File: config.mk
export PLATFORM = asap7
export DESIGN_NAME = issue_age_alloc
export DESIGN_NICKNAME = d
export VERILOG_FILES = /design/src/rtl/issue_age_alloc.sv
export SDC_FILE = /design/constraint.sdc
export NUM_CORES = 1
export LEC_CHECK = 0
export ABC_AREA = 1
export BUFFER_PORTS_ARGS = -buffer_cell BUFx2_ASAP7_75t_R
export CAP_MARGIN = 20
export CORE_MARGIN = 3
export CORE_UTILIZATION = 30
export CORNER = BC
export CTS_CLUSTER_DIAMETER = 30
export DETAILED_ROUTE_END_ITERATION = 10
export PLACE_DENSITY = 0.54
export SLEW_MARGIN = 15
export SYNTH_ARGS = -nofsm -noshare
export SYNTH_HDL_FRONTEND = slang
export SYNTH_SLANG_ARGS = --single-unit
File: constraint.sdc
# times in ps, capacitances in fF
create_clock -name clock -period 710 [get_ports clock]
set_input_delay 142 -clock clock [delete_from_list [all_inputs] [get_ports clock]]
set_output_delay 142 -clock clock [all_outputs]
set_load 2 [all_outputs]
File: src/rtl/issue_age_alloc.sv
// Reservation-station slot and age-tag allocator: lowest-free-entry assignment per
// dispatch lane, wrapping age tags with an epoch bit, and frees on the issue grant.
module issue_age_alloc #(
    parameter int ENTRY_NUM      = 16,
    parameter int AGE_WIDTH      = 6,
    parameter int DISPATCH_WIDTH = 3
) (
    input  logic                                                clock,
    input  logic                                                reset,
    input  logic [DISPATCH_WIDTH-1:0]                           dispatch_valid,
    output logic                                                dispatch_ready,
    output logic [DISPATCH_WIDTH-1:0][$clog2(ENTRY_NUM)-1:0]    alloc_idx,
    input  logic [ENTRY_NUM-1:0]                                issue_gnt,
    input  logic                                                flush,
    output logic [ENTRY_NUM-1:0]                                entry_valid,
    output logic [ENTRY_NUM-1:0][AGE_WIDTH-1:0]                 entry_age,
    output logic [ENTRY_NUM-1:0]                                entry_pos,
    output logic [$clog2(ENTRY_NUM):0]                          free_cnt
);
    localparam int IDX_W = $clog2(ENTRY_NUM);
    localparam int CNT_W = IDX_W + 1;

    logic [CNT_W-1:0]                           free_cnt_reg, free_cnt_next;
    logic [AGE_WIDTH-1:0]                       age_cnt_reg, age_cnt_next;
    logic                                       cur_pos_reg, cur_pos_next;
    logic [AGE_WIDTH:0]                         adv_sum;
    logic [DISPATCH_WIDTH-1:0][CNT_W-1:0]       lane_rank;
    logic [DISPATCH_WIDTH-1:0][AGE_WIDTH:0]     lane_sum;
    logic [CNT_W-1:0]                           req_cnt, acc_cnt, freed_cnt, free_seen;
    logic                                       accept;
    logic [ENTRY_NUM-1:0]                       wr_en;
    logic [ENTRY_NUM-1:0][AGE_WIDTH-1:0]        wr_age;
    logic [ENTRY_NUM-1:0]                       wr_pos;

    assign dispatch_ready = (free_cnt_reg >= CNT_W'(DISPATCH_WIDTH));
    assign free_cnt       = free_cnt_reg;
    assign accept         = dispatch_ready && !flush && (|dispatch_valid);
    assign acc_cnt        = accept ? req_cnt : '0;

    // Rank of each lane among the asserted lanes (lane 0 oldest).
    always_comb begin
        req_cnt = '0;
        for (int d = 0; d < DISPATCH_WIDTH; d++) begin
            lane_rank[d] = req_cnt;
            if (dispatch_valid[d]) req_cnt = req_cnt + CNT_W'(1);
        end
    end

    // The lane of rank j picks the j-th lowest registered-invalid entry.
    always_comb begin
        free_seen = '0;
        alloc_idx = '0;
        for (int i = 0; i < ENTRY_NUM; i++) begin
            if (!entry_valid[i]) begin
                for (int d = 0; d < DISPATCH_WIDTH; d++) begin
                    if (dispatch_valid[d] && (lane_rank[d] == free_seen))
                        alloc_idx[d] = IDX_W'(i);
                end
                free_seen = free_seen + CNT_W'(1);
            end
        end
    end

    // Carry out of the age add marks a lane that crossed into the next epoch.
    always_comb begin
        for (int d = 0; d < DISPATCH_WIDTH; d++)
            lane_sum[d] = {1'b0, age_cnt_reg} + (AGE_WIDTH+1)'(lane_rank[d]);
    end

    always_comb begin
        wr_en  = '0;
        wr_age = '0;
        wr_pos = '0;
        for (int d = 0; d < DISPATCH_WIDTH; d++) begin
            if (accept && dispatch_valid[d]) begin
                wr_en[alloc_idx[d]]  = 1'b1;
                wr_age[alloc_idx[d]] = lane_sum[d][AGE_WIDTH-1:0];
                wr_pos[alloc_idx[d]] = cur_pos_reg ^ lane_sum[d][AGE_WIDTH];
            end
        end
    end

    always_comb begin
        freed_cnt = '0;
        for (int i = 0; i < ENTRY_NUM; i++) begin
            if (issue_gnt[i] && entry_valid[i]) freed_cnt = freed_cnt + CNT_W'(1);
        end
    end

    assign adv_sum       = {1'b0, age_cnt_reg} + (AGE_WIDTH+1)'(acc_cnt);
    assign age_cnt_next  = adv_sum[AGE_WIDTH-1:0];
    assign cur_pos_next  = cur_pos_reg ^ adv_sum[AGE_WIDTH];
    assign free_cnt_next = free_cnt_reg + freed_cnt - acc_cnt;

    always_ff @(posedge clock) begin
        if (reset || flush) begin
            free_cnt_reg <= CNT_W'(ENTRY_NUM);
            age_cnt_reg  <= '0;
            cur_pos_reg  <= 1'b0;
        end else begin
            free_cnt_reg <= free_cnt_next;
            age_cnt_reg  <= age_cnt_next;
            cur_pos_reg  <= cur_pos_next;
        end
    end

    genvar gi;
    generate
        for (gi = 0; gi < ENTRY_NUM; gi++) begin : g_entry
            logic                 valid_reg;
            logic [AGE_WIDTH-1:0] age_reg;
            logic                 pos_reg;

            // A freed or flushed entry keeps its stale tag; only reset zeroes it.
            always_ff @(posedge clock) begin
                if (reset) begin
                    valid_reg <= 1'b0;
                    age_reg   <= '0;
                    pos_reg   <= 1'b0;
                end else if (flush) begin
                    valid_reg <= 1'b0;
                end else if (wr_en[gi]) begin
                    valid_reg <= 1'b1;
                    age_reg   <= wr_age[gi];
                    pos_reg   <= wr_pos[gi];
                end else if (issue_gnt[gi]) begin
                    valid_reg <= 1'b0;
                end
            end

            assign entry_valid[gi] = valid_reg;
            assign entry_age[gi]   = age_reg;
            assign entry_pos[gi]   = pos_reg;
        end
    endgenerate

endmodule

==> results list, run 1 <==
- Result of the run: complete, but fails checks
* Violated checks: setup timing
- Fin Clk Skew: 7.99 ps
* Final routed wire length divided by cell count: 2.91 um
- Entering global routing, the biggest net connects 56 pins.
- In this run the cell area measured after placement is 226 um2.
* Post-synthesis cell count: 1,877
- Final RePlAce weighted congestion: 0.647
- Headroom to the max-slew limit came out at 35.7%.
- In this run, CTS created clock tree buffers numbering 17.
- Leaving out fill and tap cells, the most frequent cell in the layout is AOI21x1_ASAP7_75t_R.
* Starting density of the core: 30.4%
- Endpoints failing hold: 0
* I/O pins: 168
- M2 track demand over resource in global routing: approximately 17%
- A synthesized cell averages around 0.11 um2.
- Min Tclk post-route: 724 ps
- The critical path contains buffers and inverters numbering 8 combined.
- Worst endpoint data arrival time: between 500 and 600 ps
* Signed area change from the synthesized netlist to the final layout: 16.9%
- For this run, the number of Yosys warnings is 1.
- Full die area: 1050 um2
* Ratio of final minimum period to clock period: 102%
* Hold buffer count at cts: 0
- The critical path is of the register to output port type.
- CTS Buffer Depth: 2
- Transition time at the pin with the least slew margin: 206 ps
- The critical path starts at g_entry[1].valid_reg.
- STA classifies the critical path endpoint as an output port.
- Area of combinational cells with multiple inputs: 149 um2
* Fin Setup TNS: -59.7 ps
- Top Usage Layer GRT: M2
- Final ANT Viol Nets: 0
- Finished layout cell area: 245 um2
- For this block, wires on M2 add up to 2.65 mm.
* Beginning of the worst register-to-register path: g_entry[0].valid_reg
- At the placement stage, the worst setup path has a slack of -80.7 ps.
* Worst slack on hold paths: 48.5 ps
* GRT overflow: 0
* Count of inserted antenna diode cells: 0
- Max-cap violations in this run came to 0.
* Insertion delay of the later-clocked pin in the worst-skew pair: 65 ps
- Fill cell instance count of the final layout: 3,413
- In this run the most critical hold path is launched from g_entry[5].age_reg[0].
- The detailed router finished its first iteration with 274 violations.
* Cell at the root of the clock tree: BUFx8_ASAP7_75t_R
- Via count: 17,400
- The sequential cells in the finished layout cover a total of 40.8 um2.
- Clock tree from TritonCTS: done
- Slowest stage cell, crit path: FAx1_ASAP7_75t_R
- The number of global-route vias before repair is 15,300.
- Global routing used 3.29% of the available M4 tracks.
* Unrepaired setup endpoints after global routing: yes
* Final standard cell utilization of the core: between 30% and 40%
- IO Port Bufs: 167
- Power per cell area: 16,900 nW/um2
* Crit-path max FO: 6
* Vias per Instance: 7.36
* Site row count: slightly below 100
* Max Slew Vio Count: 0
* Stage delay of the slowest cell on the critical path: approximately 44 ps
- Counting every net in the synthesized netlist gives 1,913.
* Clk pin slew, worst setup/hold paths: 12 ps
- Worst min-delay path class: register to register
- After detailed routing, the M4 layer carries 728 um of wire.
- Detailed placement HPWL: 5.46 mm
- The register with the most flip-flops in the layout has 96 of them.
- VDD sags by at most 0.00850 V.
* Most frequent cell on the critical path: NAND2x1_ASAP7_75t_R
- The pre-antenna-repair detailed-routing pass consisted of 4 iterations.
- Global-route M3 utilization: 15.1%
- Sequential elements use around a fifth of the synthesized area.
- Derived from the worst setup path, the maximum achievable clock frequency is between 1000 and 1500 MHz.
- In this run the static leakage power is 174 nW.
- In the detailed route, the total length drawn on M3 is 3.24 mm.
- Total number of H-tree levels: 4
- Of the cells placed in the final design, the portion with a size suffix greater than 1 is between 20 and 30%.
- All-layer global routing usage: between 7 and 8%
- Launching element type of the critical path: register
* Setup violators final: 8
* First-pass GRT wire length: ~9.7 mm
- Broken down by cell family, the worst path's largest delay share belongs to simple AND/OR/NAND/NOR gates.
- STA puts the critical path data required time at 568 ps.
* Most frequent cells in the layout: AOI21x1_ASAP7_75t_R (272), INVx1_ASAP7_75t_R (257), NAND2x1_ASAP7_75t_R (220)
- The core region is 692 um2.
- Combined area of all synthesized cells: 210 um2
- Die width: 32.5 um
* Total DRC errors in the routed layout: 0
- The synthesized design contains 140 register bits.
* Routed wire length: roughly 6.9 mm
- TritonCTS sink count: 140
* Nets: 2,140
- Yosys cell types: 35
- The floorplan step set the die height to 32.5 um.
- Setup slack on the critical path of the routed design comes to -13.5 ps.
## per-stage QoR
| step | cells | power [mW] |
|---|---|---|
| finish | 2360 | 4.16 |
| global route | 2360 | 4.30 |
| CTS | 2336 | 4.04 |
| detailed placement | 2229 | 3.11 |
| global placement | 2229 | 3.09 |
| floorplan | 1877 | 2.67 |
## area by class of cell
class	instances	share of cell area (%)
well taps	243	2.89
clock buffers	27	3.50
multi-input cells	1342	60.8
clock inverters	5	0.202
flip-flops and latches	140	16.6
inverters	280	5.17
repair buffers	323	10.8
## cells by family after synthesis
family | count (synthesis) | share of synthesized area, %
adder cells (fa/ha/maj) | 14 | 1.36
buffers and inverters | 395 | 10.2
XOR/XNOR | 54 | 4.12
AO/OA/AOI/OAI | 542 | 29.4
flip-flops | 140 | 19.4
AND/OR/NAND/NOR | 732 | 35.5
## cell usage after synthesis
cell / n / area [um2]
AOI21x1_ASAP7_75t_R: 272 / 31.7
INVx1_ASAP7_75t_R: 267 / 11.7
NAND2x1_ASAP7_75t_R: 228 / 19.9
NOR2x1_ASAP7_75t_R: 196 / 17.1
DFFHQNx1_ASAP7_75t_R: 140 / 40.8
OAI21x1_ASAP7_75t_R: 138 / 16.1
BUFx2_ASAP7_75t_R: 103 / 7.51
NAND3x1_ASAP7_75t_R: 79 / 12.7
AND3x1_ASAP7_75t_R: 78 / 6.82
AO21x1_ASAP7_75t_R: 66 / 5.77
AND2x2_ASAP7_75t_R: 48 / 4.20
XOR2x2_ASAP7_75t_R: 46 / 7.38
AO32x1_ASAP7_75t_R: 23 / 2.68
NOR3x1_ASAP7_75t_R: 23 / 3.69
NAND2x2_ASAP7_75t_R: 19 / 2.77
NOR2x2_ASAP7_75t_R: 17 / 2.48
OA21x2_ASAP7_75t_R: 17 / 1.74
OR4x1_ASAP7_75t_R: 17 / 1.74
FAx1_ASAP7_75t_R: 14 / 2.86
OAI22x1_ASAP7_75t_R: 14 / 2.04
AND4x1_ASAP7_75t_R: 10 / 1.02
INVx2_ASAP7_75t_R: 9 / 0.525
OR2x2_ASAP7_75t_R: 9 / 0.787
XNOR2x2_ASAP7_75t_R: 8 / 1.28
BUFx6f_ASAP7_75t_R: 7 / 1.02
OA211x2_ASAP7_75t_R: 7 / 0.816
AND5x1_ASAP7_75t_R: 5 / 0.583
BUFx3_ASAP7_75t_R: 5 / 0.437
INVx3_ASAP7_75t_R: 3 / 0.219
AOI211x1_ASAP7_75t_R: 2 / 0.350
AOI22x1_ASAP7_75t_R: 2 / 0.292
NAND3x2_ASAP7_75t_R: 2 / 0.583
AO22x1_ASAP7_75t_R: 1 / 0.131
INVx4_ASAP7_75t_R: 1 / 0.0875
OR3x1_ASAP7_75t_R: 1 / 0.0875
## layer usage
metal | part of all wire [%] | vias to the layer above
M6 | 0.10 | 0
M1 | - | 6535
M5 | 3.5 | 4
M4 | 11 | 174
M2 | 39 | 9631
M3 | 47 | 1020
M7 | 0 | -
## power breakdown
group / internal [mW] / switching, mW
Sequential: 0.354 / 0.0186
Combinational: 1.25 / 2.02
Clock: 0.357 / 0.157
Total: 1.96 / 2.19
## worst reg2reg max path, delay by kind of cell (launching register included)
family / cells / stage delay, ps
buf+inv: 9 / 113
fa+ha+maj: 7 / 183
xor+xnor: 8 / 214
simple gates: 7 / 123
flops: 1 / 40
compound gates: 2 / 25
## path summary, 6_finish.rpt
kind | endpoint | slack, ps | depth (start not counted)
worst min-delay path | g_entry[5].age_reg[0] | 49 | 3
worst min register to register | g_entry[5].age_reg[0] | 49 | 3
worst max-delay path | alloc_idx[10] | -14 | 28
worst max register to register | free_cnt[4] | 6 | 33
## timing repair
action / 4_1_cts / 5_1_grt
pin swaps: 73 / 36
resized for setup: 35 / 17
setup buffers: 75 / 24
setup endpoints to repair: 38 / 13
No activity file was read; power rests on OpenSTA's default activity.
==> run 2: changes to the inputs <==
Settings changed: BUFFER_PORTS_ARGS -buffer_cell BUFx2_ASAP7_75t_R to default, CORE_UTILIZATION 30 to 50, DONT_BUFFER_PORTS from default to 1, PLACE_DENSITY 0.54 to 0.74, SLEW_MARGIN 15 to 20.
==> run 2 against run 1 <==
- the run still ends with setup timing unresolved
- worst hold slack gained 3.0 ps
- clock-buffer cell count shrank 1
- global-route usage grew 2.5 points
- combinational power shrank 2%
- critical path depth shrank 1
- via count shrank 2.0%
- sequential power is essentially flat
- cell count shrank 11%
- non-clock buffer count shrank 166
- highest routed layer unchanged
==> results list, run 2 (same netlist as run 1, synthesis figures left out) <==
- Initial detailed-routing violation count: 292
* Worst slack on hold paths: roughly 52 ps
- Total power for the finished layout comes to 3.92 mW.
* Power per cell area: 17,200 nW/um2
* Setup CP Type: register to output port
* TritonCTS sink count: 140
- Unrepaired setup endpoints after global routing: yes
- Vias per Instance: a little over 8
- Total placed instance area: 210 um2
- Count of inserted antenna diode cells: 0
* Site row count: 75
- The count of endpoints failing hold in the final timing report is 0.
- Full die area: about 700 um2
- The finished layout holds 2,099 standard cells, fillers aside.
- The register with the most flip-flops in the layout has 96 of them.
- Clock-pin slew was measured on the worst setup and hold paths at 14 ps.
- All-layer global routing usage: ~10%
- At the later pin of the worst-skew pair, clock insertion delay measures 67 ps.
- Cells fill 54.9% of the core in the end.
- Largest net degree at the start of global routing: 110
* CTS Buffer Depth: 2
- Most frequent standard cell in the layout excluding fill and tap cells: AOI21x1_ASAP7_75t_R
* Routed wire length: 6.18 mm
* Fin Clk Skew: 4.66 ps
* Signed area change from the synthesized netlist to the final layout: 8.32%
- Hold buffer count at cts: 0
- I/O pins: 168
- The number of global-route vias before repair is 14,900.
- Worst endpoint data arrival time: 580 ps
- Worst supply voltage drop on vdd: 0.00908 V
- The flow ran to the end, but the final reports show violations.
* Setup WS post-layout: -11.7 ps
- Nets: 1,974
- The final reports fail on setup timing.
- The largest single stage delay on the critical path is 49 ps.
- Counting the buffers created by CTS gives 17.
- Setup violations remaining at the end of the flow were counted as 8.
- At the end of routability-driven placement, the weighted congestion stood at 0.616.
* Required time worst endpoint: 568 ps
* Final routed wire length divided by cell count: 2.94 um
- Ratio of final minimum period to clock period: 102%
- Max_cap viols: 0
- Max Slew Vio Count: 0
- Most frequent cells in the layout: AOI21x1_ASAP7_75t_R (272), INVx1_ASAP7_75t_R (255), NAND2x1_ASAP7_75t_R (221)
- Input and output buffers added on the ports amount to 0.
- For the pin with the worst max-slew slack, the measured transition is 278 ps.
- The number of placed instances, taps included, is 1,958.
* Kind of end point of the critical path: output port
- Detailed placement finished with a half-perimeter wire length of around 4.8 mm.
- The count of nets left with antenna violations once routing finished came out at 0.
* Total DRC errors in the routed layout: 0
- Adding up every negative setup slack in the final design gives -67.9 ps.
* Min Tclk post-route: 722 ps
- The post-route netlist has 20.7% of its cells at a drive strength greater than 1.
- Normalized max-slew margin: 13.0%
- Starting density of the core: between 50% and 60%
- Based on the critical path, the design can be clocked at up to 1390 MHz.
* Worst min-delay path class: register to register
- Detailed routing inserted a total of 17,000 vias.
- Static power due to leakage: 160 nW
- Number of iterations in the first detailed-routing pass: 4
- Prior to clock tree synthesis, the placed netlist has a worst setup slack of -85.3 ps.
- Most frequent cell on the critical path: AOI21x1_ASAP7_75t_R
* Total number of H-tree levels: 4
- For this design, the slowest cell found on the critical path is FAx1_ASAP7_75t_R.
- TritonCTS built the clock tree.
* Crit-path max FO: 5
* Die width: 26.5 um
- Launching element type of the critical path: register
- Finished layout cell area: 227 um2
* Cell at the root of the clock tree: BUFx4_ASAP7_75t_R
- The floorplan step defined a core boundary enclosing 414 um2.
- GRT overflow: 0
- The first global-routing pass estimated ~8.8 mm of wire.
- Vertical die dimension: about 26 um
==> run 2: final timing paths <==
kind / from / endpoint / slack, ps / cells past startpoint
min: g_entry[15].valid_reg / g_entry[15].valid_reg / 52 / 2
max: g_entry[0].valid_reg / alloc_idx[2] / -12 / 27
min reg2reg: g_entry[15].valid_reg / g_entry[15].valid_reg / 52 / 2
max reg2reg: g_entry[0].valid_reg / free_cnt[4] / 5 / 32
==> run 2: layout make-up <==
| class | instances | area, um2 |
|---|---|---|
| Fill cell | 2153 | 187 |
| Multi-Input combinational cell | 1342 | 149 |
| Sequential cell | 140 | 40.8 |
| Timing Repair Buffer | 157 | 14.4 |
| Inverter | 280 | 12.7 |
| Clock buffer | 26 | 5.53 |
| Tap cell | 150 | 4.37 |
| Clock inverter | 4 | 0.408 |
==> run 2: where the power goes <==
part	leakage [nW]	internal [mW]	switching [mW]
sequential	23.1	0.353	0.0191
combinational	132	1.19	2.00
clock	5.62	0.223	0.131
total	160	1.77	2.15
==> run 2: critical path, delay by kind of cell (launching register included) <==
family / cells / cell delay (ps)
and+or+nand+nor: 8 / 133
AOI/OAI and AO/OA: 8 / 118
xor gates and xnor gates: 1 / 34
DFF: 1 / 43
buffers and inverters: 9 / 126
adders and majority gates: 1 / 49
==> run 2: repair_timing <==
item / in CTS / in global routing
pin swaps: 75 / 48
resized for setup: 24 / 13
setup buffers: 80 / 32
setup endpoints to repair: 13 / 13
==> run 2: layer usage <==
layer / wire (um) / GRT usage (%) / vias up
M7: 0 / 0 / -
M4: 943 / 5.24 / 228
M6: 7 / 0 / 0
M3: 2990 / 20.6 / 1367
M5: 294 / 3.18 / 8
M2: 1940 / 20.5 / 9206
M1: - / - / 6200
==> run 3: changes to the inputs <==
Settings changed: BUFFER_PORTS_ARGS from default to -buffer_cell BUFx2_ASAP7_75t_R, DONT_BUFFER_PORTS 1 to default, PLACE_DENSITY 0.74 to 0.78.
==> run 3 against run 2 <==
- the flow still finishes with violations (setup timing)
- sequential share of layout area decreased by 1.1 points
- flip-flop and latch count unchanged
- die area unchanged
- clock skew decreased by 0.074 ps
- worst hold slack got worse by 3.6 ps
- global-route usage about the same
- first-iteration DRC count increased by 9.6%
- highest routed layer is now M7
- maximum frequency decreased by 1.3%
- wire length about the same
==> results list, run 3 (same netlist as run 1, synthesis figures left out) <==
- Setup CP Type: register to output port
* Fin Clk Skew: about 4.6 ps
- Using the TritonRoute via totals, the vias-per-cell ratio works out to 7.73.
- The core region is 414 um2.
- Crit-path max FO: 8
* CTS Buffer Depth: 2
- Final routed wire length divided by cell count: 2.72 um
- Cell at the root of the clock tree: BUFx4_ASAP7_75t_R
* Result of the run: complete, but fails checks
- Routability-driven placement finished with a final weighted congestion of about 0.63.
- The total overflow left after global routing is 0.
* Startpoint of the most critical setup path: g_entry[1].valid_reg
* Final ANT Viol Nets: 0
- Measured in cells, the most critical reg-to-reg path has a length of 32.
- The tool flagged a number of max-cap violations equal to 0.
- Transition time at the pin with the least slew margin: 190 ps
- Fraction of final layout cells sized beyond drive strength 1: 27.2%
- The worst path uses 103% of the clock period.
- Initial detailed-routing violation count: 320
- Finished layout cell area: 242 um2
- First-pass GRT wire length: 9.02 mm
* Power per cell area: 16,800 nW/um2
- After detailed routing, the total wire length is just over 6 mm.
* Beginning of the worst register-to-register path: g_entry[1].valid_reg
- Required time worst endpoint: approximately 570 ps
- Hold buffer count at cts: 0
- IO Port Bufs: 167
* Via count of the first global-routing pass: approximately 16,000
* Endpoints failing hold: 0
- Based on the critical path, the design can be clocked at up to 1370 MHz.
* Most frequent standard cell in the layout excluding fill and tap cells: AOI21x1_ASAP7_75t_R
- Kind of end point of the critical path: output port
* Signed area change from the synthesized netlist to the final layout: 15.1%
- Number of iterations in the first detailed-routing pass: 4
- Nets: 2,144
- Most frequent cells in the layout: AOI21x1_ASAP7_75t_R (272), INVx1_ASAP7_75t_R (258), NAND2x1_ASAP7_75t_R (221)
- Once the floorplan was initialized, standard cells occupied 50.7% of the core.
- The clock tree synthesis step divided the H-tree into 4 levels.
* Total DRC errors in the routed layout: 0
- Fin Setup TNS: -206 ps
- Hold-critical path depth: 3
- TritonCTS built the clock tree.
- Clk pin slew, worst setup/hold paths: 15 ps
- Setup violations remaining at the end of the flow were counted as 13.
- Total CTS buffers: 17
- The worst-case IR drop observed on VDD is 0.00892 V.
- The checks that failed: setup timing.
- Setup WS post-layout: -21.4 ps
- Vertical die dimension: 26.5 um
- Hold endpoint: g_entry[13].pos_reg
* Die width: 26.5 um
- The worst setup path is launched from a register.
- The clock drives 140 sinks.
- After detailed placement, the total cell area comes to about 220 um2.
- Pin placement for this block handled 168 I/O pins.
- Static power due to leakage: 173 nW
* Unrepaired setup endpoints after global routing: yes
- Flip-flop count of the largest register after layout: 96
* Full die area: 702 um2
- Insertion delay of the later-clocked pin in the worst-skew pair: 66 ps
* Register-to-register setup slack: 6 ps
- Worst endpoint data arrival time: 589 ps
* Detailed placement HPWL: 4.80 mm
- The path class of the tightest hold or removal check is register to register.
- The routed design could run at a clock period as short as 731 ps.
* Largest net degree at the start of global routing: 56
- Count of inserted antenna diode cells: 0
- Worst r2r dst: free_cnt[4]
- The startpoint identified for the worst hold timing path is g_entry[13].pos_reg.
* All-layer global routing usage: 10.2%
* Normalized max-slew margin: about two fifths
* Via count: 17,600
- The floorplan has between 70 and 80 rows.
- Max Slew Vio Count: 0
[run 3: cell types whose count changed in the layout (fill, tap and decap cells not counted), sizes merged]
cell | previous run | this run
INV | 284 | 287
BUF | 183 | 350
CKINVDC | 0 | 2
[run 3: report_power, final]
group	total, mW	leakage [nW]	internal (mW)	switching [mW]
clock network	0.374	6.11	0.231	0.143
logic	3.32	144	1.28	2.04
registers	0.372	23.1	0.353	0.0186
total	4.07	173	1.87	2.20
[run 3: what timing repair did]
action	4_1_cts	5_1_grt
pin swaps	83	19
cloned	0	0
endpoints found under the setup margin	13	14
resized for setup	51	6
setup buffers	80	30
[run 3: critical path, stage by stage (launching register included)]
cell and delay [ps]:
DFFHQNx1_ASAP7_75t_R 43, BUFx6f_ASAP7_75t_R 18, NOR2x2_ASAP7_75t_R 12, INVx2_ASAP7_75t_R 9, NAND2x2_ASAP7_75t_R 13, INVx2_ASAP7_75t_R 8
OAI21x1_ASAP7_75t_R 24, NAND2x2_ASAP7_75t_R 19, NOR2x1_ASAP7_75t_R 15, OAI21x1_ASAP7_75t_R 19, AOI21x1_ASAP7_75t_R 17, BUFx3_ASAP7_75t_R 18
AO21x1_ASAP7_75t_R 18, AOI21x1_ASAP7_75t_R 17, FAx1_ASAP7_75t_R 45, INVx1_ASAP7_75t_R 17, XOR2x2_ASAP7_75t_R 33, OAI21x1_ASAP7_75t_R 16
AOI21x1_ASAP7_75t_R 15, NOR2x1_ASAP7_75t_R 14, INVx1_ASAP7_75t_R 8, AND4x2_ASAP7_75t_R 34, BUFx3_ASAP7_75t_R 18, NAND2x2_ASAP7_75t_R 7
NOR2x1_ASAP7_75t_R 8, NAND2x1_ASAP7_75t_R 12, OAI21x1_ASAP7_75t_R 17, BUFx3_ASAP7_75t_R 17
[run 3: stage by stage]
| stage | hold WS (ps) | instances | util, % | setup WS [ps] | power (mW) |
|---|---|---|---|---|---|
| finish | 48.0 | 2271 | 58.3 | -21.4 | 4.07 |
| global route | 50.6 | 2271 | 58.3 | -40.7 | 4.18 |
| CTS | 48.0 | 2241 | 57.6 | -17.0 | 3.90 |
| detailed placement | 47.5 | 2129 | 53.6 | -94.7 | 3.07 |
| global placement | 46.9 | 2129 | 53.6 | -82.3 | 3.03 |
| floorplan | 46.5 | 1877 | - | -58.5 | 2.67 |
[run 3: layout make-up]
class | instances | area [um2]
clock buffers | 23 | 5.47
clock inverters | 9 | 1.36
fillers | 2079 | 173
inverters | 280 | 12.7
multi-input cells | 1342 | 149
flip-flops and latches | 140 | 40.8
well taps | 150 | 4.37
repair buffers | 327 | 27.5
[run 3: worst max-delay path by stage]
stage	cells past startpoint	endpoint
final	27	alloc_idx[8]
after CTS	26	alloc_idx[10]
after detailed placement	32	free_cnt[4]
after global routing	28	alloc_idx[8]
after global placement	32	free_cnt[4]
after floorplan	30	free_cnt[4]
[run 3: per-layer routing]
metal / vias to the layer above / wire length (um) / global-route usage, %
M2: 9378 / 2000 / 21.7
M3: 1415 / 3000 / 20.5
M5: 4 / 217 / 2.48
M7: - / 1 / 0.0239
M6: 2 / 0 / 0.00861
M1: 6540 / - / -
M4: 222 / 953 / 4.90
